This design was run with modified .lib files in place of the original ASAP7 PDK's. Gate delays, capacitances and power were changed (see the excerpt below), so these are not the results of the original ASAP7. The PDK's .lef, .gds and wire RC files are unchanged.

### src/rtl/prg_pkg.sv
// Shared constants and types for the PRG frame collector.
// Holds the default frame geometry, FIFO depth, byte/frame/entry widths and
// the assembler FSM state encoding used by prg_frame_collector.
package prg_pkg;

    localparam int FRAME_BYTES = 3;
    localparam int FIFO_DEPTH  = 2;
    localparam int BYTE_W      = 8;
    localparam int FRAME_W     = FRAME_BYTES * BYTE_W;
    // One FIFO entry is the frame plus its precomputed parity bit on top.
    localparam int ENTRY_W     = FRAME_W + 1;
    localparam int COUNT_W     = 8;

    typedef enum logic [1:0] {
        IDLE      = 2'd0,   // no byte held
        COLLECT   = 2'd1,   // 1..FRAME_BYTES-1 bytes held
        FULL_WAIT = 2'd2    // frame complete, waiting for FIFO space
    } asm_state_t;

endpackage

### src/rtl/prg_frame_collector_if.sv
// Handshake bundle between a generator-side driver and the frame collector.
// master: drives ena, byte_in, byte_valid, frame_ready, clr_ovf and
//         observes the frame outputs.
// slave : the collector; observes the byte stream and drives frame_out,
//         frame_parity, frame_valid, overflow and frame_count.
interface prg_frame_collector_if;
    import prg_pkg::*;

    logic                ena;
    logic [BYTE_W-1:0]   byte_in;
    logic                byte_valid;
    logic                frame_ready;
    logic                clr_ovf;
    logic [FRAME_W-1:0]  frame_out;
    logic                frame_parity;
    logic                frame_valid;
    logic                overflow;
    logic [COUNT_W-1:0]  frame_count;

    modport master (
        output ena, byte_in, byte_valid, frame_ready, clr_ovf,
        input  frame_out, frame_parity, frame_valid, overflow, frame_count
    );

    modport slave (
        input  ena, byte_in, byte_valid, frame_ready, clr_ovf,
        output frame_out, frame_parity, frame_valid, overflow, frame_count
    );
endinterface

### src/rtl/prg_frame_fifo.sv
// Small frame FIFO for the collector.
// Ports:
//   clk, rst_n  - clock, asynchronous active-low reset (empties the FIFO)
//   push        - write push_data (ignored when full unless popping too)
//   push_data   - entry to store (frame + parity)
//   pop         - discard head entry (ignored when empty)
//   head_data   - current head entry, all zeros while empty
//   not_empty   - at least one entry held
//   full        - DEPTH entries held
module prg_frame_fifo #(
    parameter int DEPTH = 2,
    parameter int WIDTH = 25
) (
    input  logic             clk,
    input  logic             rst_n,
    input  logic             push,
    input  logic [WIDTH-1:0] push_data,
    input  logic             pop,
    output logic [WIDTH-1:0] head_data,
    output logic             not_empty,
    output logic             full
);
    localparam int PTR_W = (DEPTH > 1) ? $clog2(DEPTH) : 1;
    localparam int OCC_W = $clog2(DEPTH + 1);

    logic [WIDTH-1:0] mem [DEPTH];
    logic [PTR_W-1:0] wr_ptr_reg;
    logic [PTR_W-1:0] rd_ptr_reg;
    logic [OCC_W-1:0] occ_reg;

    logic push_ok;
    logic pop_ok;

    function automatic logic [PTR_W-1:0] ptr_inc(input logic [PTR_W-1:0] p);
        return (p == PTR_W'(DEPTH - 1)) ? '0 : p + PTR_W'(1);
    endfunction

    assign not_empty = (occ_reg != '0);
    assign full      = (occ_reg == OCC_W'(DEPTH));
    assign pop_ok    = pop && not_empty;
    // When full, a simultaneous pop frees the slot being written this edge.
    assign push_ok   = push && (!full || pop_ok);

    // Storage carries no reset; validity is tracked by occ_reg alone.
    generate
        for (genvar gi = 0; gi < DEPTH; gi++) begin : g_entry
            always_ff @(posedge clk) begin
                if (push_ok && (wr_ptr_reg == PTR_W'(gi))) begin
                    mem[gi] <= push_data;
                end
            end
        end
    endgenerate

    always_ff @(posedge clk or negedge rst_n) begin
        if (!rst_n) begin
            wr_ptr_reg <= '0;
            rd_ptr_reg <= '0;
            occ_reg    <= '0;
        end else begin
            if (push_ok) wr_ptr_reg <= ptr_inc(wr_ptr_reg);
            if (pop_ok)  rd_ptr_reg <= ptr_inc(rd_ptr_reg);
            if (push_ok && !pop_ok)      occ_reg <= occ_reg + OCC_W'(1);
            else if (!push_ok && pop_ok) occ_reg <= occ_reg - OCC_W'(1);
        end
    end

    // Head forced to zero when empty so stale entries never leak out.
    assign head_data = not_empty ? mem[rd_ptr_reg] : '0;

endmodule

### src/rtl/prg_frame_collector.sv
// Assembles generator output bytes into fixed-size frames and buffers them.
// Ports:
//   clk, rst_n - clock, asynchronous active-low reset
//   bus        - prg_frame_collector_if.slave:
//                ena/byte_in/byte_valid in, frame_ready/clr_ovf in,
//                frame_out/frame_parity/frame_valid/overflow/frame_count out
// First byte of a frame lands in the MSBs of frame_out. A frame that
// completes while the FIFO is full is held in FULL_WAIT until the next pop;
// bytes arriving during that wait are dropped and flag overflow.
module prg_frame_collector
    import prg_pkg::*;
#(
    parameter int FRAME_BYTES = prg_pkg::FRAME_BYTES,
    parameter int FIFO_DEPTH  = prg_pkg::FIFO_DEPTH
) (
    input  logic                 clk,
    input  logic                 rst_n,
    prg_frame_collector_if.slave bus
);
    localparam int FW    = FRAME_BYTES * BYTE_W;
    localparam int CNT_W = (FRAME_BYTES > 2) ? $clog2(FRAME_BYTES) : 1;

    asm_state_t           state_reg;
    logic [CNT_W-1:0]     cnt_reg;
    // Partial frame right-aligned while collecting; full frame in FULL_WAIT.
    logic [FW-1:0]        asm_reg;
    logic                 ovf_reg;
    logic [COUNT_W-1:0]   count_reg;

    logic                 accept;
    logic                 last_byte;
    logic                 complete;
    logic [FW-1:0]        done_frame;
    logic [FW-1:0]        push_frame;
    logic                 push;
    logic                 pop;
    logic                 ovf_set;
    logic [FW:0]          head_data;
    logic                 fifo_not_empty;
    logic                 fifo_full;

    assign accept     = bus.ena && bus.byte_valid;
    assign last_byte  = (cnt_reg == CNT_W'(FRAME_BYTES - 1));
    assign done_frame = {asm_reg[FW-BYTE_W-1:0], bus.byte_in};
    assign complete   = (state_reg == COLLECT) && accept && last_byte;
    assign pop        = fifo_not_empty && bus.frame_ready;
    assign push       = (complete && (!fifo_full || pop)) ||
                        ((state_reg == FULL_WAIT) && pop);
    assign push_frame = (state_reg == FULL_WAIT) ? asm_reg : done_frame;
    assign ovf_set    = (state_reg == FULL_WAIT) && accept;

    always_ff @(posedge clk or negedge rst_n) begin
        if (!rst_n) begin
            state_reg <= IDLE;
            cnt_reg   <= '0;
            asm_reg   <= '0;
        end else begin
            case (state_reg)
                IDLE: begin
                    if (accept) begin
                        asm_reg   <= FW'(bus.byte_in);
                        cnt_reg   <= CNT_W'(1);
                        state_reg <= COLLECT;
                    end
                end
                COLLECT: begin
                    if (!bus.ena) begin
                        cnt_reg   <= '0;
                        state_reg <= IDLE;
                    end else if (accept) begin
                        if (last_byte) begin
                            cnt_reg <= '0;
                            if (push) begin
                                state_reg <= IDLE;
                            end else begin
                                asm_reg   <= done_frame;
                                state_reg <= FULL_WAIT;
                            end
                        end else begin
                            asm_reg <= done_frame;
                            cnt_reg <= cnt_reg + CNT_W'(1);
                        end
                    end
                end
                FULL_WAIT: begin
                    if (pop) state_reg <= IDLE;
                end
                default: state_reg <= IDLE;
            endcase
        end
    end

    // A new overflow event wins over a same-edge clear.
    always_ff @(posedge clk or negedge rst_n) begin
        if (!rst_n) begin
            ovf_reg   <= 1'b0;
            count_reg <= '0;
        end else begin
            if (ovf_set)          ovf_reg <= 1'b1;
            else if (bus.clr_ovf) ovf_reg <= 1'b0;
            if (push) count_reg <= count_reg + COUNT_W'(1);
        end
    end

    prg_frame_fifo #(
        .DEPTH (FIFO_DEPTH),
        .WIDTH (FW + 1)
    ) u_fifo (
        .clk       (clk),
        .rst_n     (rst_n),
        .push      (push),
        .push_data ({^push_frame, push_frame}),
        .pop       (pop),
        .head_data (head_data),
        .not_empty (fifo_not_empty),
        .full      (fifo_full)
    );

    assign bus.frame_out    = head_data[FW-1:0];
    assign bus.frame_parity = head_data[FW];
    assign bus.frame_valid  = fifo_not_empty;
    assign bus.overflow     = ovf_reg;
    assign bus.frame_count  = count_reg;

endmodule

### src/flat_wrapper.sv
// flat-port wrapper written by rule: the top's interface ports become plain ports
module prg_frame_collector_flat import prg_pkg::*;
#(
    parameter int FRAME_BYTES = prg_pkg::FRAME_BYTES,
    parameter int FIFO_DEPTH  = prg_pkg::FIFO_DEPTH
)
  (clk, rst_n, bus_ena, bus_byte_in, bus_byte_valid, bus_frame_ready, bus_clr_ovf, bus_frame_out, bus_frame_parity, bus_frame_valid, bus_overflow, bus_frame_count);
  prg_frame_collector_if bus_i ();
  input  logic clk;
  input  logic rst_n;
  input wire logic [$bits(bus_i.ena)-1:0] bus_ena;
  input wire logic [$bits(bus_i.byte_in)-1:0] bus_byte_in;
  input wire logic [$bits(bus_i.byte_valid)-1:0] bus_byte_valid;
  input wire logic [$bits(bus_i.frame_ready)-1:0] bus_frame_ready;
  input wire logic [$bits(bus_i.clr_ovf)-1:0] bus_clr_ovf;
  output wire logic [$bits(bus_i.frame_out)-1:0] bus_frame_out;
  output wire logic [$bits(bus_i.frame_parity)-1:0] bus_frame_parity;
  output wire logic [$bits(bus_i.frame_valid)-1:0] bus_frame_valid;
  output wire logic [$bits(bus_i.overflow)-1:0] bus_overflow;
  output wire logic [$bits(bus_i.frame_count)-1:0] bus_frame_count;
  assign bus_i.ena = bus_ena;
  assign bus_i.byte_in = bus_byte_in;
  assign bus_i.byte_valid = bus_byte_valid;
  assign bus_i.frame_ready = bus_frame_ready;
  assign bus_i.clr_ovf = bus_clr_ovf;
  assign bus_frame_out = bus_i.frame_out;
  assign bus_frame_parity = bus_i.frame_parity;
  assign bus_frame_valid = bus_i.frame_valid;
  assign bus_overflow = bus_i.overflow;
  assign bus_frame_count = bus_i.frame_count;
  prg_frame_collector #(.FRAME_BYTES(FRAME_BYTES), .FIFO_DEPTH(FIFO_DEPTH)) u_core (.clk(clk), .rst_n(rst_n), .bus(bus_i));
endmodule
### config.mk
export PLATFORM = asap7
export DESIGN_NAME = prg_frame_collector_flat
export DESIGN_NICKNAME = d
export VERILOG_FILES = /design/src/rtl/prg_pkg.sv /design/src/rtl/prg_frame_collector_if.sv /design/src/rtl/prg_frame_fifo.sv /design/src/rtl/prg_frame_collector.sv /design/src/flat_wrapper.sv
export SDC_FILE = /design/constraint.sdc
export NUM_CORES = 1
export LEC_CHECK = 0
export ABC_AREA = 1
export BUFFER_PORTS_ARGS = -buffer_cell BUFx2_ASAP7_75t_R
export CORE_MARGIN = 1
export CORE_UTILIZATION = 41
export CORNER = WC
export CTS_CLUSTER_DIAMETER = 8
export DETAILED_ROUTE_END_ITERATION = 6
export SETUP_SLACK_MARGIN = 5.0
export SYNTH_ARGS = -nofsm -noshare
export SYNTH_HDL_FRONTEND = slang
export SYNTH_HIERARCHICAL = 1
export SYNTH_MINIMUM_KEEP_SIZE = 0
export SYNTH_SLANG_ARGS = --single-unit
export WC_NLDM_LIB_FILES = /design/modified/asap7sc7p5t_AO_RVT_SS_nldm_211120.lib /design/modified/asap7sc7p5t_INVBUF_RVT_SS_nldm_220122.lib /design/modified/asap7sc7p5t_OA_RVT_SS_nldm_211120.lib /design/modified/asap7sc7p5t_SIMPLE_RVT_SS_nldm_211120.lib /design/modified/asap7sc7p5t_SEQ_RVT_SS_nldm_220123.lib
### constraint.sdc
# times in ps, capacitances in fF
create_clock -name clk -period 900 [get_ports clk]
set_input_delay 135 -clock clk [delete_from_list [all_inputs] [get_ports clk]]
set_output_delay 135 -clock clk [all_outputs]
set_load 0.5 [all_outputs]
### asap7_excerpts/config.mk
# Some lines of asap7/config.mk
# The design's config.mk overrides what is set with ?=.
export DONT_USE_CELLS          = *x1p*_ASAP7* *xp*_ASAP7*
export DONT_USE_CELLS          += SDF* ICG*
export MIN_ROUTING_LAYER       ?= M2
export MIN_CLK_ROUTING_LAYER   ?= M4
export MAX_ROUTING_LAYER       ?= M7
### asap7_excerpts/tech.lef
# Some lines of asap7/lef/asap7_tech_1x_201209.lef
LAYER M1
  TYPE ROUTING ;
  DIRECTION VERTICAL ;
  PITCH 0.036 ;
  WIDTH 0.018 ;
END M1
LAYER M2
  TYPE ROUTING ;
  DIRECTION HORIZONTAL ;
  WIDTH 0.018 ;
  PITCH 0.045 0.036 ;
END M2
LAYER M3
  TYPE ROUTING ;
  DIRECTION VERTICAL ;
  PITCH 0.036 ;
  WIDTH 0.018 ;
END M3
LAYER M4
  TYPE ROUTING ;
  DIRECTION HORIZONTAL ;
  PITCH 0.048 ;
  WIDTH 0.024 ;
END M4
LAYER M5
  TYPE ROUTING ;
  DIRECTION VERTICAL ;
  PITCH 0.048 ;
  WIDTH 0.024 ;
END M5
LAYER M6
  TYPE ROUTING ;
  DIRECTION HORIZONTAL ;
  PITCH 0.064 ;
  WIDTH 0.032 ;
END M6
LAYER M7
  TYPE ROUTING ;
  DIRECTION VERTICAL ;
  PITCH 0.064 ;
  WIDTH 0.032 ;
  TYPE ROUTING ;
  DIRECTION VERTICAL ;
END M7
# Some lines of asap7/lef/asap7sc7p5t_28_R_1x_220121a.lef
SITE asap7sc7p5t
  CLASS CORE ;
  SIZE 0.054 BY 0.270 ;
END asap7sc7p5t
### asap7_excerpts/setRC.tcl
# Some lines of asap7/setRC.tcl
# kohm/um and fF/um, for estimates until the routed wires are extracted.
set_layer_rc -layer M2 -resistance 4.62311E-02 -capacitance 1.84542E-01
set_layer_rc -layer M3 -resistance 3.63251E-02 -capacitance 1.53955E-01
set_layer_rc -layer M4 -resistance 2.03083E-02 -capacitance 1.89434E-01
set_layer_rc -layer M5 -resistance 1.93005E-02 -capacitance 1.71593E-01
set_layer_rc -layer M6 -resistance 1.18619E-02 -capacitance 1.76146E-01
set_layer_rc -layer M7 -resistance 1.25311E-02 -capacitance 1.47030E-01
set_wire_rc -signal -resistance 3.23151E-02 -capacitance 1.73323E-01
set_wire_rc -clock -resistance 5.13971E-02 -capacitance 1.44549E-01
### asap7_excerpts/modified/cells.lib
/* modified .lib: these are not the original PDK's values */
/* Excerpt of the modified library that the flow read. It holds, for a selection of cell families,
   the type with the most instances after synthesis of run 1. It also covers part of the worst setup
   path after layout of run 1. Some of that path's arcs have their delay table, with only the index
   points near the path's slews and loads. Of an arc's conditions, only those that set its delay on
   the path are kept. Further tables are examples, with their first few index points only. Units and
   nominal conditions, the same in each file, are given once. Everything else is left out. */
/* /design/modified/asap7sc7p5t_AO_RVT_SS_nldm_211120.lib (modified) */
library (asap7sc7p5t_AO_RVT_SS_nldm_211120) {
  delay_model : table_lookup;
  capacitive_load_unit (1,ff);
  leakage_power_unit : "1pW";
  time_unit : "1ps";
  voltage_unit : "1V";
  input_threshold_pct_fall : 50;
  input_threshold_pct_rise : 50;
  nom_voltage : 0.63;
  output_threshold_pct_fall : 50;
  output_threshold_pct_rise : 50;
  slew_lower_threshold_pct_fall : 10;
  slew_lower_threshold_pct_rise : 10;
  slew_upper_threshold_pct_fall : 90;
  slew_upper_threshold_pct_rise : 90;
  lu_table_template (delay_template_7x7_x1) {
    variable_1 : input_net_transition;
    variable_2 : total_output_net_capacitance;
  }
  cell (AO21x1_ASAP7_75t_R) {
    area : 0.08748;
    leakage_power () {
      value : 1292.41;
    }
    pin (Y) {
      direction : output;
      function : "(A1 * A2) + (B)";
      max_capacitance : 46.08;
      timing () {
        related_pin : "A1";
        timing_sense : positive_unate;
        timing_type : combinational;
        cell_rise (delay_template_7x7_x1) {
          index_1 ("5, 10, 20");
          index_2 ("0.72, 1.44");
          values ( \
            "21.0961, 25.5853", \
            "22.1757, 26.6675", \
            "24.2637, 28.7262" \
          );
        }
      }
    }
    pin (A1) {
      direction : input;
      capacitance : 0.622552;
      rise_capacitance : 0.622552;
      fall_capacitance : 0.613543;
    }
    pin (A2) {
      direction : input;
      capacitance : 0.639185;
      rise_capacitance : 0.638897;
      fall_capacitance : 0.639185;
    }
    pin (B) {
      direction : input;
      capacitance : 0.640261;
      rise_capacitance : 0.635663;
      fall_capacitance : 0.640261;
    }
  }
}
/* /design/modified/asap7sc7p5t_INVBUF_RVT_SS_nldm_220122.lib (modified) */
library (asap7sc7p5t_INVBUF_RVT_SS_nldm_211120) {
  lu_table_template (delay_template_7x7_x1) {
    variable_1 : input_net_transition;
    variable_2 : total_output_net_capacitance;
  }
  cell (BUFx2_ASAP7_75t_R) {
    area : 0.0729;
    leakage_power () {
      value : 1489.86;
    }
    pin (Y) {
      direction : output;
      function : "A";
      max_capacitance : 92.16;
    }
    pin (A) {
      direction : input;
      capacitance : 0.531825;
      rise_capacitance : 0.531825;
      fall_capacitance : 0.531694;
    }
  }
  cell (BUFx5_ASAP7_75t_R) {
    area : 0.11664;
    pin (Y) {
      direction : output;
      function : "A";
      max_capacitance : 184.32;
      timing () {
        related_pin : "A";
        timing_sense : positive_unate;
        timing_type : combinational;
        cell_rise (delay_template_7x7_x1) {
          index_1 ("160, 320");
          index_2 ("23.04, 46.08");
          values ( \
            "52.9178, 68.8004", \
            "65.9765, 81.8951" \
          );
        }
      }
    }
    pin (A) {
      direction : input;
      capacitance : 0.61689;
      rise_capacitance : 0.616844;
      fall_capacitance : 0.61689;
    }
  }
  cell (INVx1_ASAP7_75t_R) {
    area : 0.04374;
    leakage_power () {
      value : 820.303;
    }
    pin (Y) {
      direction : output;
      function : "!A";
      max_capacitance : 46.08;
      timing () {
        related_pin : "A";
        timing_sense : negative_unate;
        timing_type : combinational;
        cell_fall (delay_template_7x7_x1) {
          index_1 ("5, 10");
          index_2 ("0.72, 1.44, 2.88, 5.76");
          values ( \
            "7.20969, 10.3593, 16.5629, 28.9433", \
            "8.93427, 11.9927, 18.2551, 30.6241" \
          );
        }
      }
    }
    pin (A) {
      direction : input;
      capacitance : 0.665581;
      rise_capacitance : 0.665581;
      fall_capacitance : 0.664829;
    }
  }
}
/* /design/modified/asap7sc7p5t_OA_RVT_SS_nldm_211120.lib (modified) */
library (asap7sc7p5t_OA_RVT_SS_nldm_211120) {
  lu_table_template (delay_template_7x7_x1) {
    variable_1 : input_net_transition;
    variable_2 : total_output_net_capacitance;
  }
  power_lut_template (power_template_7x7_x1) {
    variable_1 : input_transition_time;
    variable_2 : total_output_net_capacitance;
  }
  cell (OA21x2_ASAP7_75t_R) {
    area : 0.10206;
    pin (Y) {
      direction : output;
      function : "(A1 * B) + (A2 * B)";
      max_capacitance : 92.16;
      timing () {
        related_pin : "B";
        timing_sense : positive_unate;
        timing_type : combinational;
        when : "(A1 * !A2)";
        cell_rise (delay_template_7x7_x1) {
          index_1 ("20, 40");
          index_2 ("2.88, 5.76, 11.52, 23.04");
          values ( \
            "26.2604, 32.746, 44.8856, 68.6573", \
            "29.4259, 35.9104, 48.04, 71.8227" \
          );
        }
      }
    }
    pin (A1) {
      direction : input;
      capacitance : 0.630996;
      rise_capacitance : 0.625247;
      fall_capacitance : 0.630996;
    }
    pin (A2) {
      direction : input;
      capacitance : 0.667797;
      rise_capacitance : 0.667797;
      fall_capacitance : 0.666838;
    }
    pin (B) {
      direction : input;
      capacitance : 0.653878;
      rise_capacitance : 0.653878;
      fall_capacitance : 0.646423;
    }
  }
  cell (OAI21x1_ASAP7_75t_R) {
    area : 0.11664;
    leakage_power () {
      value : 1412.82;
    }
    pin (Y) {
      direction : output;
      function : "(!A1 * !A2) + (!B)";
      max_capacitance : 46.08;
      internal_power () {
        related_pin : "B";
        when : "(!A1 * A2)";
        rise_power (power_template_7x7_x1) {
          index_1 ("5, 10");
          index_2 ("0.72, 1.44");
          values ( \
            "0.265519, 0.268841", \
            "0.2608, 0.264115" \
          );
        }
      }
    }
    pin (A1) {
      direction : input;
      capacitance : 1.26474;
      rise_capacitance : 1.26474;
      fall_capacitance : 1.25273;
    }
    pin (A2) {
      direction : input;
      capacitance : 1.07547;
      rise_capacitance : 1.07547;
      fall_capacitance : 1.07317;
    }
    pin (B) {
      direction : input;
      capacitance : 1.4361;
      rise_capacitance : 1.43497;
      fall_capacitance : 1.4361;
    }
  }
}
/* /design/modified/asap7sc7p5t_SIMPLE_RVT_SS_nldm_211120.lib (modified) */
library (asap7sc7p5t_SIMPLE_RVT_SS_nldm_211120) {
  lu_table_template (delay_template_7x7_x1) {
    variable_1 : input_net_transition;
    variable_2 : total_output_net_capacitance;
  }
  power_lut_template (power_template_7x7_x1) {
    variable_1 : input_transition_time;
    variable_2 : total_output_net_capacitance;
  }
  cell (AND2x2_ASAP7_75t_R) {
    area : 0.08748;
    leakage_power () {
      value : 1287.32;
    }
    pin (Y) {
      direction : output;
      function : "(A * B)";
      max_capacitance : 92.16;
    }
    pin (A) {
      direction : input;
      capacitance : 0.572795;
      rise_capacitance : 0.572795;
      fall_capacitance : 0.559557;
    }
    pin (B) {
      direction : input;
      capacitance : 0.627697;
      rise_capacitance : 0.627057;
      fall_capacitance : 0.627697;
    }
  }
  cell (AND2x4_ASAP7_75t_R) {
    area : 0.1458;
    pin (Y) {
      direction : output;
      function : "(A * B)";
      max_capacitance : 184.32;
      timing () {
        related_pin : "B";
        timing_sense : positive_unate;
        timing_type : combinational;
        cell_fall (delay_template_7x7_x1) {
          index_1 ("40, 80, 160");
          index_2 ("11.52, 23.04");
          values ( \
            "38.91, 49.6794", \
            "47.5496, 58.4857", \
            "59.2192, 70.3177" \
          );
        }
      }
    }
    pin (A) {
      direction : input;
      capacitance : 1.2196;
      rise_capacitance : 1.2196;
      fall_capacitance : 1.19458;
    }
    pin (B) {
      direction : input;
      capacitance : 1.17104;
      rise_capacitance : 1.17035;
      fall_capacitance : 1.17104;
    }
  }
  cell (NAND2x1_ASAP7_75t_R) {
    area : 0.08748;
    leakage_power () {
      value : 611.94;
    }
    pin (Y) {
      direction : output;
      function : "(!A) + (!B)";
      max_capacitance : 46.08;
      internal_power () {
        related_pin : "B";
        rise_power (power_template_7x7_x1) {
          index_1 ("5, 10");
          index_2 ("0.72, 1.44");
          values ( \
            "0.103739, 0.106984", \
            "0.0994783, 0.103541" \
          );
        }
      }
    }
    pin (A) {
      direction : input;
      capacitance : 0.924899;
      rise_capacitance : 0.924899;
      fall_capacitance : 0.89242;
    }
    pin (B) {
      direction : input;
      capacitance : 0.924444;
      rise_capacitance : 0.924352;
      fall_capacitance : 0.924444;
    }
  }
  cell (NAND2x2_ASAP7_75t_R) {
    area : 0.1458;
    pin (Y) {
      direction : output;
      function : "(!A) + (!B)";
      max_capacitance : 92.16;
      timing () {
        related_pin : "B";
        timing_sense : negative_unate;
        timing_type : combinational;
        cell_fall (delay_template_7x7_x1) {
          index_1 ("80, 160, 320");
          index_2 ("1.44, 2.88, 5.76");
          values ( \
            "16.8628, 22.0504, 30.0296", \
            "21.1978, 28.3282, 39.5063", \
            "25.9536, 35.619, 51.131" \
          );
        }
      }
    }
    pin (A) {
      direction : input;
      capacitance : 1.79122;
      rise_capacitance : 1.79122;
      fall_capacitance : 1.73033;
    }
    pin (B) {
      direction : input;
      capacitance : 1.91095;
      rise_capacitance : 1.91095;
      fall_capacitance : 1.90864;
    }
  }
  cell (NOR2x1_ASAP7_75t_R) {
    area : 0.08748;
    leakage_power () {
      value : 770.942;
    }
    pin (Y) {
      direction : output;
      function : "(!A * !B)";
      max_capacitance : 46.08;
      timing () {
        related_pin : "A";
        timing_sense : negative_unate;
        timing_type : combinational;
        cell_rise (delay_template_7x7_x1) {
          index_1 ("5, 10, 20");
          index_2 ("0.72, 1.44, 2.88");
          values ( \
            "12.5502, 16.7353, 25.0142", \
            "14.0191, 18.2353, 26.5481", \
            "16.562, 20.8096, 29.173" \
          );
        }
      }
    }
    pin (A) {
      direction : input;
      capacitance : 1.25047;
      rise_capacitance : 1.21441;
      fall_capacitance : 1.25047;
    }
    pin (B) {
      direction : input;
      capacitance : 1.27102;
      rise_capacitance : 1.27102;
      fall_capacitance : 1.26873;
    }
  }
  cell (OR2x2_ASAP7_75t_R) {
    area : 0.08748;
    leakage_power () {
      value : 1631.13;
    }
    pin (Y) {
      direction : output;
      function : "(A) + (B)";
      max_capacitance : 92.16;
    }
    pin (A) {
      direction : input;
      capacitance : 0.491955;
      rise_capacitance : 0.483229;
      fall_capacitance : 0.491955;
    }
    pin (B) {
      direction : input;
      capacitance : 0.506294;
      rise_capacitance : 0.506294;
      fall_capacitance : 0.505248;
    }
  }
  cell (OR3x1_ASAP7_75t_R) {
    area : 0.08748;
    pin (Y) {
      direction : output;
      function : "(A) + (B) + (C)";
      max_capacitance : 46.08;
      timing () {
        related_pin : "A";
        timing_sense : positive_unate;
        timing_type : combinational;
        cell_rise (delay_template_7x7_x1) {
          index_1 ("20, 40");
          index_2 ("0.72, 1.44, 2.88");
          values ( \
            "15.1754, 18.1978, 23.953", \
            "18.5133, 21.5598, 27.421" \
          );
        }
      }
    }
    pin (A) {
      direction : input;
      capacitance : 0.571146;
      rise_capacitance : 0.571146;
      fall_capacitance : 0.570377;
    }
    pin (B) {
      direction : input;
      capacitance : 0.531339;
      rise_capacitance : 0.524481;
      fall_capacitance : 0.531339;
    }
    pin (C) {
      direction : input;
      capacitance : 0.531881;
      rise_capacitance : 0.52259;
      fall_capacitance : 0.531881;
    }
  }
  cell (TIEHIx1_ASAP7_75t_R) {
    area : 0.04374;
    leakage_power () {
      value : 0.665827;
    }
    pin (H) {
      direction : output;
      function : "1";
    }
  }
  cell (XOR2x2_ASAP7_75t_R) {
    area : 0.16038;
    leakage_power () {
      value : 2106.58;
    }
    pin (Y) {
      direction : output;
      function : "(A * !B) + (!A * B)";
      max_capacitance : 92.16;
      timing () {
        related_pin : "A";
        timing_sense : positive_unate;
        timing_type : combinational;
        when : "!B";
        cell_rise (delay_template_7x7_x1) {
          index_1 ("5, 10");
          index_2 ("1.44, 2.88");
          values ( \
            "30.1288, 35.6977", \
            "31.4573, 37.0143" \
          );
        }
      }
    }
    pin (A) {
      direction : input;
      capacitance : 1.06754;
      rise_capacitance : 0.987219;
      fall_capacitance : 1.06754;
    }
    pin (B) {
      direction : input;
      capacitance : 1.13546;
      rise_capacitance : 1.13546;
      fall_capacitance : 1.12537;
    }
  }
}
/* /design/modified/asap7sc7p5t_SEQ_RVT_SS_nldm_220123.lib (modified) */
library (asap7sc7p5t_SEQ_RVT_SS_nldm_220123) {
  lu_table_template (delay_template_7x7) {
    variable_1 : input_net_transition;
    variable_2 : total_output_net_capacitance;
  }
  power_lut_template (passive_power_template_7x1) {
    variable_1 : input_transition_time;
  }
  cell (DFFASRHQNx1_ASAP7_75t_R) {
    area : 0.37908;
    pin (QN) {
      direction : output;
      function : "IQN";
      max_capacitance : 46.08;
      timing () {
        related_pin : "CLK";
        timing_sense : non_unate;
        timing_type : rising_edge;
        cell_rise (delay_template_7x7) {
          index_1 ("20, 40");
          index_2 ("2.88, 5.76, 11.52");
          values ( \
            "89.2664, 108.68, 142.429", \
            "95.2859, 114.706, 148.509" \
          );
        }
      }
    }
    pin (CLK) {
      direction : input;
      capacitance : 0.529458;
      rise_capacitance : 0.529458;
      fall_capacitance : 0.528743;
    }
    pin (D) {
      direction : input;
      capacitance : 0.643929;
      rise_capacitance : 0.643929;
      fall_capacitance : 0.636465;
    }
    pin (RESETN) {
      direction : input;
      capacitance : 0.858911;
      rise_capacitance : 0.858911;
      fall_capacitance : 0.855301;
    }
    pin (SETN) {
      direction : input;
      capacitance : 1.25222;
      rise_capacitance : 1.25222;
      fall_capacitance : 1.2516;
    }
    ff (IQN,IQNN) {
      clear : "!SETN";
      clocked_on : "CLK";
      next_state : "!D";
      preset : "!RESETN";
    }
  }
  cell (DFFHQNx1_ASAP7_75t_R) {
    area : 0.2916;
    leakage_power () {
      value : 2455.63;
    }
    pin (QN) {
      direction : output;
      function : "IQN";
      max_capacitance : 46.08;
    }
    pin (CLK) {
      direction : input;
      capacitance : 0.544898;
      rise_capacitance : 0.544812;
      fall_capacitance : 0.544898;
      internal_power () {
        when : "(!D * !QN)";
        fall_power (passive_power_template_7x1) {
          index_1 ("5, 10");
          values ( \
            "0.473867, 0.471659" \
          );
        }
      }
    }
    pin (D) {
      direction : input;
      capacitance : 0.640166;
      rise_capacitance : 0.640166;
      fall_capacitance : 0.632762;
    }
    ff (IQN,IQNN) {
      clocked_on : "CLK";
      next_state : "!D";
    }
  }
}
The following results are with the modified .lib, not the original.
### The excerpt's cells in the synthesized netlist of run 1

Cells by type
* INVx1: number 131, area 5.730 um^2
* NAND2x1: number 125, area 10.935 um^2
* OAI21x1: number 124, area 14.463 um^2
* DFFHQNx1: number 50, area 14.580 um^2
* DFFASRHQNx1: number 41, area 15.542 um^2
* NAND2x2: number 41, area 5.978 um^2
* AO21x1: number 31, area 2.712 um^2
* AND2x2: number 23, area 2.012 um^2
* BUFx2: number 17, area 1.239 um^2
* OR2x2: number 11, area 0.962 um^2
* OA21x2: number 10, area 1.021 um^2
* OR3x1: number 9, area 0.787 um^2
* XOR2x2: number 8, area 1.283 um^2
* NOR2x1: number 7, area 0.612 um^2
* AND2x4: number 2, area 0.292 um^2
* TIEHIx1: number 2, area 0.087 um^2
* types not in the excerpt (15): number 80, area 9.608 um^2
* total: number 712, area 87.844 um^2

### Slew, load and delay along the final worst setup path of run 1

With extracted wires. A load is pins plus wire; the timer also models wire resistance, so a delay can differ from the table's value at that load.

* path kind: register to register
* launch clock arrival: 51.6 ps

Arc by arc
* DFFASRHQNx1: arc CLK->QN, transitions rise->rise, input wire delay 0.0 ps, slew at the input 28.9 ps, load 5.24 fF, arc delay 107.7 ps, output arrival 159.2 ps
* INVx3: arc A->Y, transitions rise->fall, input wire delay 0.3 ps, slew at the input 84.2 ps, load 40.37 fF, arc delay 84.9 ps, output arrival 244.5 ps
* AND2x4: arc B->Y, transitions fall->fall, input wire delay 2.6 ps, slew at the input 140.2 ps, load 12.85 fF, arc delay 55.5 ps, output arrival 302.6 ps
* INVx1: arc A->Y, transitions fall->rise, input wire delay 0.6 ps, slew at the input 35.6 ps, load 1.90 fF, arc delay 25.3 ps, output arrival 328.6 ps
* OR3x1: arc A->Y, transitions rise->rise, input wire delay 0.2 ps, slew at the input 32.3 ps, load 0.69 fF, arc delay 17.1 ps, output arrival 345.8 ps
* INVx1: arc A->Y, transitions rise->fall, input wire delay 0.0 ps, slew at the input 9.8 ps, load 1.84 fF, arc delay 13.6 ps, output arrival 359.4 ps
* NAND2x1: arc B->Y, transitions fall->rise, input wire delay 0.1 ps, slew at the input 19.5 ps, load 1.70 fF, arc delay 17.6 ps, output arrival 377.2 ps
* OA21x2: arc B->Y, transitions rise->rise, input wire delay 0.1 ps, slew at the input 25.6 ps, load 6.78 fF, arc delay 35.6 ps, output arrival 412.9 ps
* INVx2: arc A->Y, transitions rise->fall, input wire delay 0.3 ps, slew at the input 38.6 ps, load 7.39 fF, arc delay 30.6 ps, output arrival 443.9 ps
* OAI21x1: arc B->Y, transitions fall->rise, input wire delay 1.3 ps, slew at the input 40.2 ps, load 4.36 fF, arc delay 21.0 ps, output arrival 466.2 ps
* INVx2: arc A->Y, transitions rise->fall, input wire delay 0.3 ps, slew at the input 48.4 ps, load 1.94 fF, arc delay 18.2 ps, output arrival 484.7 ps
* NAND2x2: arc B->Y, transitions fall->rise, input wire delay 0.1 ps, slew at the input 19.3 ps, load 35.83 fF, arc delay 91.0 ps, output arrival 575.8 ps
* BUFx5: arc A->Y, transitions rise->rise, input wire delay 9.4 ps, slew at the input 212.2 ps, load 44.71 fF, arc delay 64.5 ps, output arrival 649.7 ps
* NAND2x2: arc B->Y, transitions rise->fall, input wire delay 15.8 ps, slew at the input 93.9 ps, load 1.46 fF, arc delay 17.7 ps, output arrival 683.2 ps
* OAI21x1: arc B->Y, transitions fall->rise, input wire delay 0.1 ps, slew at the input 20.8 ps, load 0.74 fF, arc delay 8.6 ps, output arrival 691.8 ps

* arrival time: 691.8 ps
* data required time: 933.1 ps
* slack: 241.3 ps

The following results are with the modified .lib, not the original.
==> impl_metrics.xml, run 1 <==
<?xml version="1.0" encoding="UTF-8"?>
<metrics>
  <group name="critical_path">
    <metric name="worst_setup_path_start_kind" unit="">flop</metric>
    <metric name="worst_r2r_path_depth" unit="">14</metric>
    <metric name="worst-endpoint-required" unit="ps">933</metric>
    <metric name="crit_path_end_kind" unit="">flop</metric>
    <metric name="timing.rr.end" unit="">u_core/u_fifo/mem[0][10]</metric>
    <metric name="regToRegStartpoint" unit="">u_core/state_reg[0]</metric>
    <metric name="worst-path-max-fanout" unit="">34</metric>
    <metric name="worst_ep_arrival_time" unit="ps">692</metric>
    <metric name="setup.worst_path.class" unit="">flop to flop</metric>
    <metric name="setup.reg_to_reg.worst_slack" unit="ps">241</metric>
  </group>
  <group name="timing">
    <metric name="worst-slew-pin-transition" unit="ps">233</metric>
    <metric name="setup-violations-final" unit="">0</metric>
    <metric name="rsz0062_at_grt" unit="">false</metric>
    <metric name="period_minus_slack" unit="ps">659</metric>
    <metric name="number_of_max_slew_violations_in_the_final_report" unit="">0</metric>
    <metric name="finalHoldViolations" unit="">0</metric>
    <metric name="final.setup_skew" unit="ps">4.60</metric>
    <metric name="worst_slew_margin" unit="%">27.3</metric>
    <metric name="maxClockFrequency" unit="GHz">1.52</metric>
    <metric name="fin_setup_tns" unit="ps">0</metric>
    <metric name="fin_crit_share" unit="%">73.2</metric>
  </group>
  <group name="drt">
    <metric name="top_signal_layer_used" unit="">M5</metric>
    <metric name="routed_wirelength" unit="µm">1520</metric>
    <metric name="drt-vias-per-instance" unit="">6.25</metric>
    <metric name="drt_first_iter_violations" unit="">82</metric>
    <metric name="wl_m2" unit="µm">652</metric>
    <metric name="routed-wl-m4" unit="µm">75</metric>
    <metric name="drc" unit="">0</metric>
    <metric name="antenna_violating_nets_post_route" unit="">0</metric>
    <metric name="first_pass_iters" unit="">3</metric>
    <metric name="routedWlPerCell" unit="µm">1.71</metric>
    <metric name="routed-via-count" unit="">5554</metric>
    <metric name="m3WireLength" unit="µm">749</metric>
  </group>
  <group name="final_layout">
    <metric name="filler_cell_count" unit="">1122</metric>
    <metric name="drive_gt1_share" unit="%">25.2</metric>
    <metric name="final_cell_mix" unit="">131 x INVx1_ASAP7_75t_R, 125 x NAND2x1_ASAP7_75t_R, 124 x OAI21x1_ASAP7_75t_R</metric>
    <metric name="largest_reg_flops" unit="">50</metric>
    <metric name="areaGrowthSynthToFinish" unit="%">7.45</metric>
    <metric name="finish.net_count" unit="">791</metric>
    <metric name="commonest_non_fill_non_tap_cell_in_the_layout" unit="">INVx1_ASAP7_75t_R</metric>
    <metric name="diodes" unit="">0</metric>
  </group>
  <group name="pwr">
    <metric name="p_leak" unit="µW">0.782</metric>
    <metric name="power_per_cell_area" unit="mW/mm²">4940</metric>
    <metric name="irDropWorstVdd" unit="V">0.00130</metric>
    <metric name="power.switching" unit="µW">216</metric>
    <metric name="totalPowerFinal" unit="µW">467</metric>
    <metric name="power.sequential.fraction" unit="%">36.5</metric>
    <metric name="clock_network_fraction_of_design_power" unit="%">12.9</metric>
    <metric name="combinationalPowerShare" unit="%">50.6</metric>
    <metric name="power.internal" unit="µW">250</metric>
    <metric name="switching_share" unit="%">46.3</metric>
  </group>
  <group name="min_path">
    <metric name="worst_hold_path_type" unit="">flop to flop</metric>
    <metric name="hold_start" unit="">u_core/bus.overflow</metric>
    <metric name="worst_hold_path_endpoint" unit="">u_core/bus.overflow</metric>
    <metric name="whs_path_depth" unit="">1</metric>
  </group>
  <group name="synth">
    <metric name="post_synth_fa_ha_maj_area_fraction" unit="%">0</metric>
    <metric name="synth_comb_area_leader" unit="">simple AND/OR/NAND/NOR gates</metric>
    <metric name="synthesis.yosys.warnings" unit="">34</metric>
    <metric name="netlist-cell-type-count" unit="">31</metric>
    <metric name="synth_compound_area_share" unit="%">24.2</metric>
    <metric name="synth.cell_area" unit="µm²">87.8</metric>
    <metric name="post_synth_xor_area_fraction" unit="%">1.84</metric>
    <metric name="synth_cells" unit="">712</metric>
    <metric name="synth-seq-area-share" unit="%">34.3</metric>
    <metric name="synth-simple-area-share" unit="%">27.5</metric>
    <metric name="syn-mean-instance-area" unit="µm²">0.123</metric>
    <metric name="synth.ff_latch_count" unit="">91</metric>
  </group>
  <group name="floorplan">
    <metric name="dieHeight" unit="µm">16.6</metric>
    <metric name="fp.dieArea" unit="µm²">277</metric>
    <metric name="die_width" unit="µm">16.6</metric>
    <metric name="boundaryPins" unit="">49</metric>
    <metric name="std_cell_rows" unit="">53</metric>
    <metric name="core-area" unit="µm²">209</metric>
    <metric name="floorplan.initialDensity" unit="%">42.1</metric>
  </group>
  <group name="outcome">
    <metric name="status" unit="">finished clean</metric>
  </group>
  <group name="job">
    <metric name="maxCapViolCount" unit="">0</metric>
  </group>
  <group name="cts">
    <metric name="cts.hold.buffers_added" unit="">0</metric>
    <metric name="clk-insertion-delay-late" unit="ps">52</metric>
    <metric name="tritoncts_clock_tree" unit="">done</metric>
    <metric name="cts_resized" unit="">0</metric>
    <metric name="path_clk_slew" unit="ps">29</metric>
    <metric name="post-cts-setup-buffer-count" unit="">0</metric>
    <metric name="cts_sinks" unit="">91</metric>
    <metric name="h-tree-depth" unit="">3</metric>
    <metric name="cts_buffers" unit="">9</metric>
    <metric name="cts_buffer_depth" unit="">2</metric>
    <metric name="cts_root_buf" unit="">BUFx4_ASAP7_75t_R</metric>
  </group>
  <group name="place">
    <metric name="numPortBuffers" unit="">48</metric>
    <metric name="globalplace.congestion" unit="">0.539</metric>
    <metric name="hpwl" unit="µm">1140</metric>
  </group>
  <group name="global_routing">
    <metric name="final_global_route_overflow_total" unit="">0</metric>
    <metric name="grt_pass1_vias" unit="">5453</metric>
    <metric name="grt_max_degree" unit="">52</metric>
    <metric name="track_usage" unit="%">6.92</metric>
    <metric name="grt_pass1_wl" unit="µm">2540</metric>
  </group>
</metrics>
==> synthesized netlist by cell type (all sizes together) <==
library cell | n | area share (%)
OAI22 | 1 | 0.17
AO21 | 31 | 3.1
OAI21 | 124 | 16
OR4 | 3 | 0.35
NAND3 | 4 | 0.73
XNOR2 | 1 | 0.18
XOR2 | 9 | 1.7
AND2 | 25 | 2.6
NOR2 | 7 | 0.70
DFFASRHQN | 41 | 18
INV | 137 | 7.0
BUF | 38 | 5.1
TIEHI | 2 | 0.10
OA211 | 25 | 3.3
OA21 | 10 | 1.2
AND3 | 17 | 1.7
NAND2 | 166 | 19
AND4 | 1 | 0.12
DFFHQN | 50 | 17
OR3 | 9 | 0.90
OR2 | 11 | 1.1
==> per-layer routing <==
layer  global-route usage [%]  vias to the layer above
M5                       1.81                        0
M3                       13.7                      159
M1                          -                     2304
M7                          0                        -
M6                          0                        0
M4                       1.70                       39
M2                       16.6                     3052
==> power by group through the flow <==
stage,clock network (µW),logic (µW),registers [µW]
after floorplan,0,209,170
after global placement,0,235,173
after detailed placement,0,238,174
after CTS,61.1,239,171
after global routing,63.8,252,172
final,60.0,236,170
==> cell type report <==
| type | instances | area (µm²) | area share [%] |
|---|---|---|---|
| flip-flops and latches | 91 | 30.1 | 31.9 |
| clock buffers | 9 | 0.919 | 0.973 |
| tie cells | 41 | 1.79 | 1.90 |
| clock inverters | 7 | 1.40 | 1.48 |
| inverters | 137 | 6.15 | 6.52 |
| well taps | 106 | 3.09 | 3.27 |
| repair buffers | 53 | 3.91 | 4.14 |
| multi-input cells | 444 | 47.0 | 49.8 |
==> stage by stage <==
stage | utilization, % | cell area (µm²) | std cells | hold WS [ps] | setup WS (ps)
2_1_floorplan | - | 89.6 | 751 | 66.3 | 447
3_3_place_gp | 44.1 | 92.1 | 872 | 69.1 | 261
3_5_place_dp | 44.1 | 92.1 | 872 | 69.5 | 248
4_1_cts | 45.2 | 94.4 | 888 | 68.4 | 248
5_1_grt | 45.2 | 94.4 | 888 | 70.9 | 220
6_report | 45.2 | 94.4 | 888 | 68.2 | 241
==> critical path, cell delays in order (launching register included) <==
cell                     delay [ps]
DFFASRHQNx1_ASAP7_75t_R         108
INVx3_ASAP7_75t_R                85
AND2x4_ASAP7_75t_R               56
INVx1_ASAP7_75t_R                25
OR3x1_ASAP7_75t_R                17
INVx1_ASAP7_75t_R                14
NAND2x1_ASAP7_75t_R              18
OA21x2_ASAP7_75t_R               36
INVx2_ASAP7_75t_R                31
OAI21x1_ASAP7_75t_R              21
INVx2_ASAP7_75t_R                18
NAND2x2_ASAP7_75t_R              91
BUFx5_ASAP7_75t_R                65
NAND2x2_ASAP7_75t_R              18
OAI21x1_ASAP7_75t_R               9
==> logic make-up after synthesis <==
family          count (synthesis)
compound gates                191
xor+xnor                       10
buf+inv                       175
flops                          91
other cells                     2
simple gates                  243
==> worst max path at each step <==
stage | slack (ps) | start | end
floorplan | 447 | u_core/u_fifo/occ_reg[1] | u_core/u_fifo/mem[1][4]
detailed placement | 248 | u_core/state_reg[0] | u_core/u_fifo/mem[0][14]
finish | 241 | u_core/state_reg[0] | u_core/u_fifo/mem[0][10]
global placement | 261 | u_core/state_reg[0] | u_core/u_fifo/mem[0][17]
global route | 220 | u_core/state_reg[0] | u_core/u_fifo/mem[0][17]
CTS | 248 | u_core/state_reg[0] | u_core/u_fifo/mem[0][14]
(Power assumes the default switching activity.)
==> inputs of run 2 (changes only) <==
--- a/config.mk
+++ b/config.mk
@@ -5,7 +5,7 @@
 export SDC_FILE = /design/constraint.sdc
 export NUM_CORES = 1
 export LEC_CHECK = 0
-export ABC_AREA = 1
+export ABC_AREA = 0
 export BUFFER_PORTS_ARGS = -buffer_cell BUFx2_ASAP7_75t_R
 export CORE_MARGIN = 1
 export CORE_UTILIZATION = 41
==> constraint.sdc (replaced) <==
# times in ps, capacitances in fF
create_clock -name clk -period 600 [get_ports clk]
set_input_delay 90 -clock clk [delete_from_list [all_inputs] [get_ports clk]]
set_output_delay 90 -clock clk [all_outputs]
set_load 0.5 [all_outputs]
The following results are with the modified .lib, not the original.
==> run 2 against run 1 <==
  * Total power shrank 49%
  * Clock skew grew 0.50 ps
  * Critical path type unchanged
  * Highest routed layer unchanged
  * Register-to-register slack lost 100 ps
  * Combinational power shrank 96%
  * Worst hold slack lost 34 ps
  * First-iteration DRC count grew 35%
==> impl_metrics.xml, run 2 <==
<?xml version="1.0" encoding="UTF-8"?>
<metrics>
  <group name="critical_path">
    <metric name="setup.reg_to_reg.worst_slack" unit="ps">140</metric>
    <metric name="setup.worst_path.class" unit="">flop to flop</metric>
    <metric name="worst_r2r_path_depth" unit="">9</metric>
    <metric name="timing.rr.end" unit="">u_core/bus.frame_count[7]</metric>
    <metric name="worst_ep_arrival_time" unit="ps">483</metric>
    <metric name="worst_setup_path_start_kind" unit="">flop</metric>
    <metric name="regToRegStartpoint" unit="">u_core/state_reg[1]</metric>
    <metric name="worst-path-max-fanout" unit="">18</metric>
    <metric name="launching_element_of_the_worst_setup_path" unit="">u_core/state_reg[1]</metric>
    <metric name="crit_path_end_kind" unit="">flop</metric>
    <metric name="worst-endpoint-required" unit="ps">623</metric>
    <metric name="crit_end" unit="">u_core/bus.frame_count[7]</metric>
  </group>
  <group name="cts">
    <metric name="h-tree-depth" unit="">3</metric>
    <metric name="path_clk_slew" unit="ps">25</metric>
    <metric name="post-cts-setup-buffer-count" unit="">0</metric>
    <metric name="cts_buffers" unit="">9</metric>
    <metric name="cts_resized" unit="">0</metric>
    <metric name="cts_sinks" unit="">91</metric>
    <metric name="cts_buffer_depth" unit="">2</metric>
    <metric name="cts_root_buf" unit="">BUFx4_ASAP7_75t_R</metric>
    <metric name="tritoncts_clock_tree" unit="">done</metric>
    <metric name="cts.hold.buffers_added" unit="">0</metric>
    <metric name="clk-insertion-delay-late" unit="ps">51</metric>
  </group>
  <group name="pwr">
    <metric name="power_per_cell_area" unit="mW/mm²">2930</metric>
    <metric name="clock_network_fraction_of_design_power" unit="%">40.1</metric>
    <metric name="combinationalPowerShare" unit="%">3.6</metric>
    <metric name="switching_share" unit="%">26.1</metric>
    <metric name="power.sequential.fraction" unit="%">56.2</metric>
    <metric name="power.switching" unit="µW">62.4</metric>
    <metric name="power.internal" unit="µW">176</metric>
    <metric name="p_leak" unit="µW">0.784</metric>
    <metric name="irDropWorstVdd" unit="V">0.00102</metric>
  </group>
  <group name="synth">
    <metric name="netlist-cell-type-count" unit="">34</metric>
    <metric name="synth.ff_latch_count" unit="">91</metric>
    <metric name="synth.cell_area" unit="µm²">74.6</metric>
    <metric name="synth_cells" unit="">546</metric>
    <metric name="post-synth-top-count-cell" unit="">NAND2x1_ASAP7_75t_R</metric>
    <metric name="syn-mean-instance-area" unit="µm²">0.137</metric>
    <metric name="synthesis.yosys.warnings" unit="">34</metric>
    <metric name="synth_top_area_share" unit="%">20.8</metric>
    <metric name="fraction_of_synthesis_flops_using_an_asynchronous_set_or_reset_pin" unit="%">45.1</metric>
    <metric name="post_synth_main_area_contributors" unit="">DFFASRHQNx1_ASAP7_75t_R 21%, DFFHQNx1_ASAP7_75t_R 20%, NAND2x1_ASAP7_75t_R 6.7%</metric>
    <metric name="ys_dominant_reg_cell" unit="">DFFHQNx1_ASAP7_75t_R</metric>
    <metric name="ys_top_cells_by_count" unit="">57 x NAND2x1_ASAP7_75t_R, 50 x DFFHQNx1_ASAP7_75t_R, 45 x INVx1_ASAP7_75t_R</metric>
    <metric name="synth-seq-area-share" unit="%">40.4</metric>
    <metric name="netlist.top_cell.by_area" unit="">DFFASRHQNx1_ASAP7_75t_R</metric>
  </group>
  <group name="final_layout">
    <metric name="diodes" unit="">0</metric>
    <metric name="areaGrowthSynthToFinish" unit="%">9.28</metric>
    <metric name="final_cell_mix" unit="">61 x BUFx2_ASAP7_75t_R, 57 x NAND2x1_ASAP7_75t_R, 50 x DFFHQNx1_ASAP7_75t_R</metric>
    <metric name="drive_gt1_share" unit="%">34.6</metric>
    <metric name="multi_input_comb_area" unit="µm²">38.0</metric>
    <metric name="filler_cell_count" unit="">914</metric>
    <metric name="largest_reg_flops" unit="">50</metric>
    <metric name="finish.net_count" unit="">619</metric>
    <metric name="commonest_non_fill_non_tap_cell_in_the_layout" unit="">BUFx2_ASAP7_75t_R</metric>
    <metric name="ff_latch_area" unit="µm²">30.1</metric>
  </group>
  <group name="floorplan">
    <metric name="boundaryPins" unit="">49</metric>
    <metric name="core-area" unit="µm²">178</metric>
    <metric name="std_cell_rows" unit="">49</metric>
    <metric name="floorplan.initialDensity" unit="%">41.9</metric>
    <metric name="die_width" unit="µm">15.5</metric>
    <metric name="dieHeight" unit="µm">15.5</metric>
    <metric name="fp.dieArea" unit="µm²">240</metric>
  </group>
  <group name="place">
    <metric name="place_worst_setup_slack" unit="ps">139</metric>
    <metric name="hpwl" unit="µm">953</metric>
    <metric name="globalplace.congestion" unit="">0.535</metric>
    <metric name="numPortBuffers" unit="">48</metric>
  </group>
  <group name="drt">
    <metric name="routed_wirelength" unit="µm">1410</metric>
    <metric name="routed-via-count" unit="">4846</metric>
    <metric name="drt-vias-per-instance" unit="">6.84</metric>
    <metric name="first_pass_iters" unit="">3</metric>
    <metric name="drc" unit="">0</metric>
    <metric name="drt_first_iter_violations" unit="">111</metric>
    <metric name="antenna_violating_nets_post_route" unit="">0</metric>
    <metric name="routedWlPerCell" unit="µm">1.99</metric>
  </group>
  <group name="timing">
    <metric name="number_of_max_slew_violations_in_the_final_report" unit="">0</metric>
    <metric name="setup-violations-final" unit="">0</metric>
    <metric name="final.setup_skew" unit="ps">5.11</metric>
    <metric name="worst-slew-pin-transition" unit="ps">201</metric>
    <metric name="finalHoldViolations" unit="">0</metric>
    <metric name="fin_setup_tns" unit="ps">0</metric>
    <metric name="fin_crit_share" unit="%">76.7</metric>
    <metric name="timing.hold.ws" unit="ps">34.5</metric>
    <metric name="rsz0062_at_grt" unit="">false</metric>
    <metric name="maxClockFrequency" unit="GHz">2.17</metric>
    <metric name="worst_slew_margin" unit="%">37.3</metric>
    <metric name="period_minus_slack" unit="ps">460</metric>
    <metric name="worst_slack" unit="ps">140</metric>
  </group>
  <group name="global_routing">
    <metric name="track_usage" unit="%">7.32</metric>
    <metric name="grt_max_degree" unit="">52</metric>
    <metric name="grt_pass1_vias" unit="">4411</metric>
    <metric name="grt_pass1_wl" unit="µm">2260</metric>
    <metric name="final_global_route_overflow_total" unit="">0</metric>
  </group>
  <group name="outcome">
    <metric name="status" unit="">finished clean</metric>
  </group>
  <group name="min_path">
    <metric name="whs_path_depth" unit="">2</metric>
    <metric name="worst_hold_path_type" unit="">input pin to flop</metric>
  </group>
  <group name="job">
    <metric name="maxCapViolCount" unit="">0</metric>
  </group>
</metrics>
run 2: cell count changes in the layout (fill, tap and decap cells not counted), moves of 19 or more:
cell / previous run / this run
AND3x1_ASAP7_75t_R: 16 / 42
AO21x2_ASAP7_75t_R: 0 / 19
INVx1_ASAP7_75t_R: 131 / 45
NAND2x1_ASAP7_75t_R: 125 / 57
NAND2x2_ASAP7_75t_R: 41 / 2
OA21x2_ASAP7_75t_R: 10 / 29
OAI21x1_ASAP7_75t_R: 124 / 18
XNOR2x2_ASAP7_75t_R: 1 / 30
run 2: worst max-delay path: stages (launching register included):
cell and delay [ps]:
DFFASRHQNx1_ASAP7_75t_R 116, INVx4_ASAP7_75t_R 19, BUFx2_ASAP7_75t_R 35, OR5x1_ASAP7_75t_R 59
OAI22x1_ASAP7_75t_R 45, BUFx2_ASAP7_75t_R 33, NAND3x2_ASAP7_75t_R 17, OR3x1_ASAP7_75t_R 42
OR4x1_ASAP7_75t_R 44, XNOR2x1_ASAP7_75t_R 19
run 2: kinds of logic after synthesis:
| group | count (synthesis) | synth area share [%] |
|---|---|---|
| AO/OA/AOI/OAI | 148 | 21.4 |
| XOR/XNOR | 46 | 10.0 |
| buffers and inverters | 98 | 8.58 |
| flip-flops | 91 | 40.4 |
| other | 2 | 0.117 |
| AND/OR/NAND/NOR | 161 | 19.5 |
run 2: layout make-up:
type | instances | area share (%)
Multi-Input combinational cell | 355 | 46.6
Timing Repair Buffer | 60 | 5.42
Clock buffer | 14 | 2.20
Sequential cell | 91 | 36.9
Clock inverter | 2 | 0.519
Inverter | 47 | 2.61
Tie cell | 41 | 2.20
Tap cell | 98 | 3.51
run 2: power by group through the flow:
stage               combinational (µW)  sequential (µW)  clock, µW
floorplan                         5.03              139          0
global placement                  8.66              139          0
detailed placement                8.65              139          0
finish                            8.72              135       96.0
global route                      9.28              134        101
CTS                               8.67              135       96.8
run 2: worst min-delay path by stage:
stage,slack (ps),startpoint,to
after floorplan,65,rst_n,u_core/asm_reg[0]
after global placement,69,u_core/bus.overflow,u_core/bus.overflow
after detailed placement,70,u_core/bus.overflow,u_core/bus.overflow
after CTS,34,bus_clr_ovf,u_core/bus.overflow
after global routing,31,bus_clr_ovf,u_core/bus.overflow
final,35,bus_clr_ovf,u_core/bus.overflow
run 2: layer usage:
metal / vias to the layer above / GRT usage [%] / routed length [µm]
M7: - / 0 / 0
M6: 0 / 0 / 0
M5: 0 / 2.07 / 34
M4: 38 / 1.92 / 101
M3: 229 / 13.7 / 659
M2: 2713 / 18.2 / 610
M1: 1866 / - / -
run 2: through the flow:
stage	std cells	total power, µW	instance area [µm²]	utilization (%)
2_1_floorplan	585	144	76.3	-
3_3_place_gp	692	147	79.3	44.6
3_5_place_dp	692	147	79.3	44.6
4_1_cts	708	240	81.5	45.8
5_1_grt	708	245	81.5	45.8
6_report	708	239	81.5	45.8
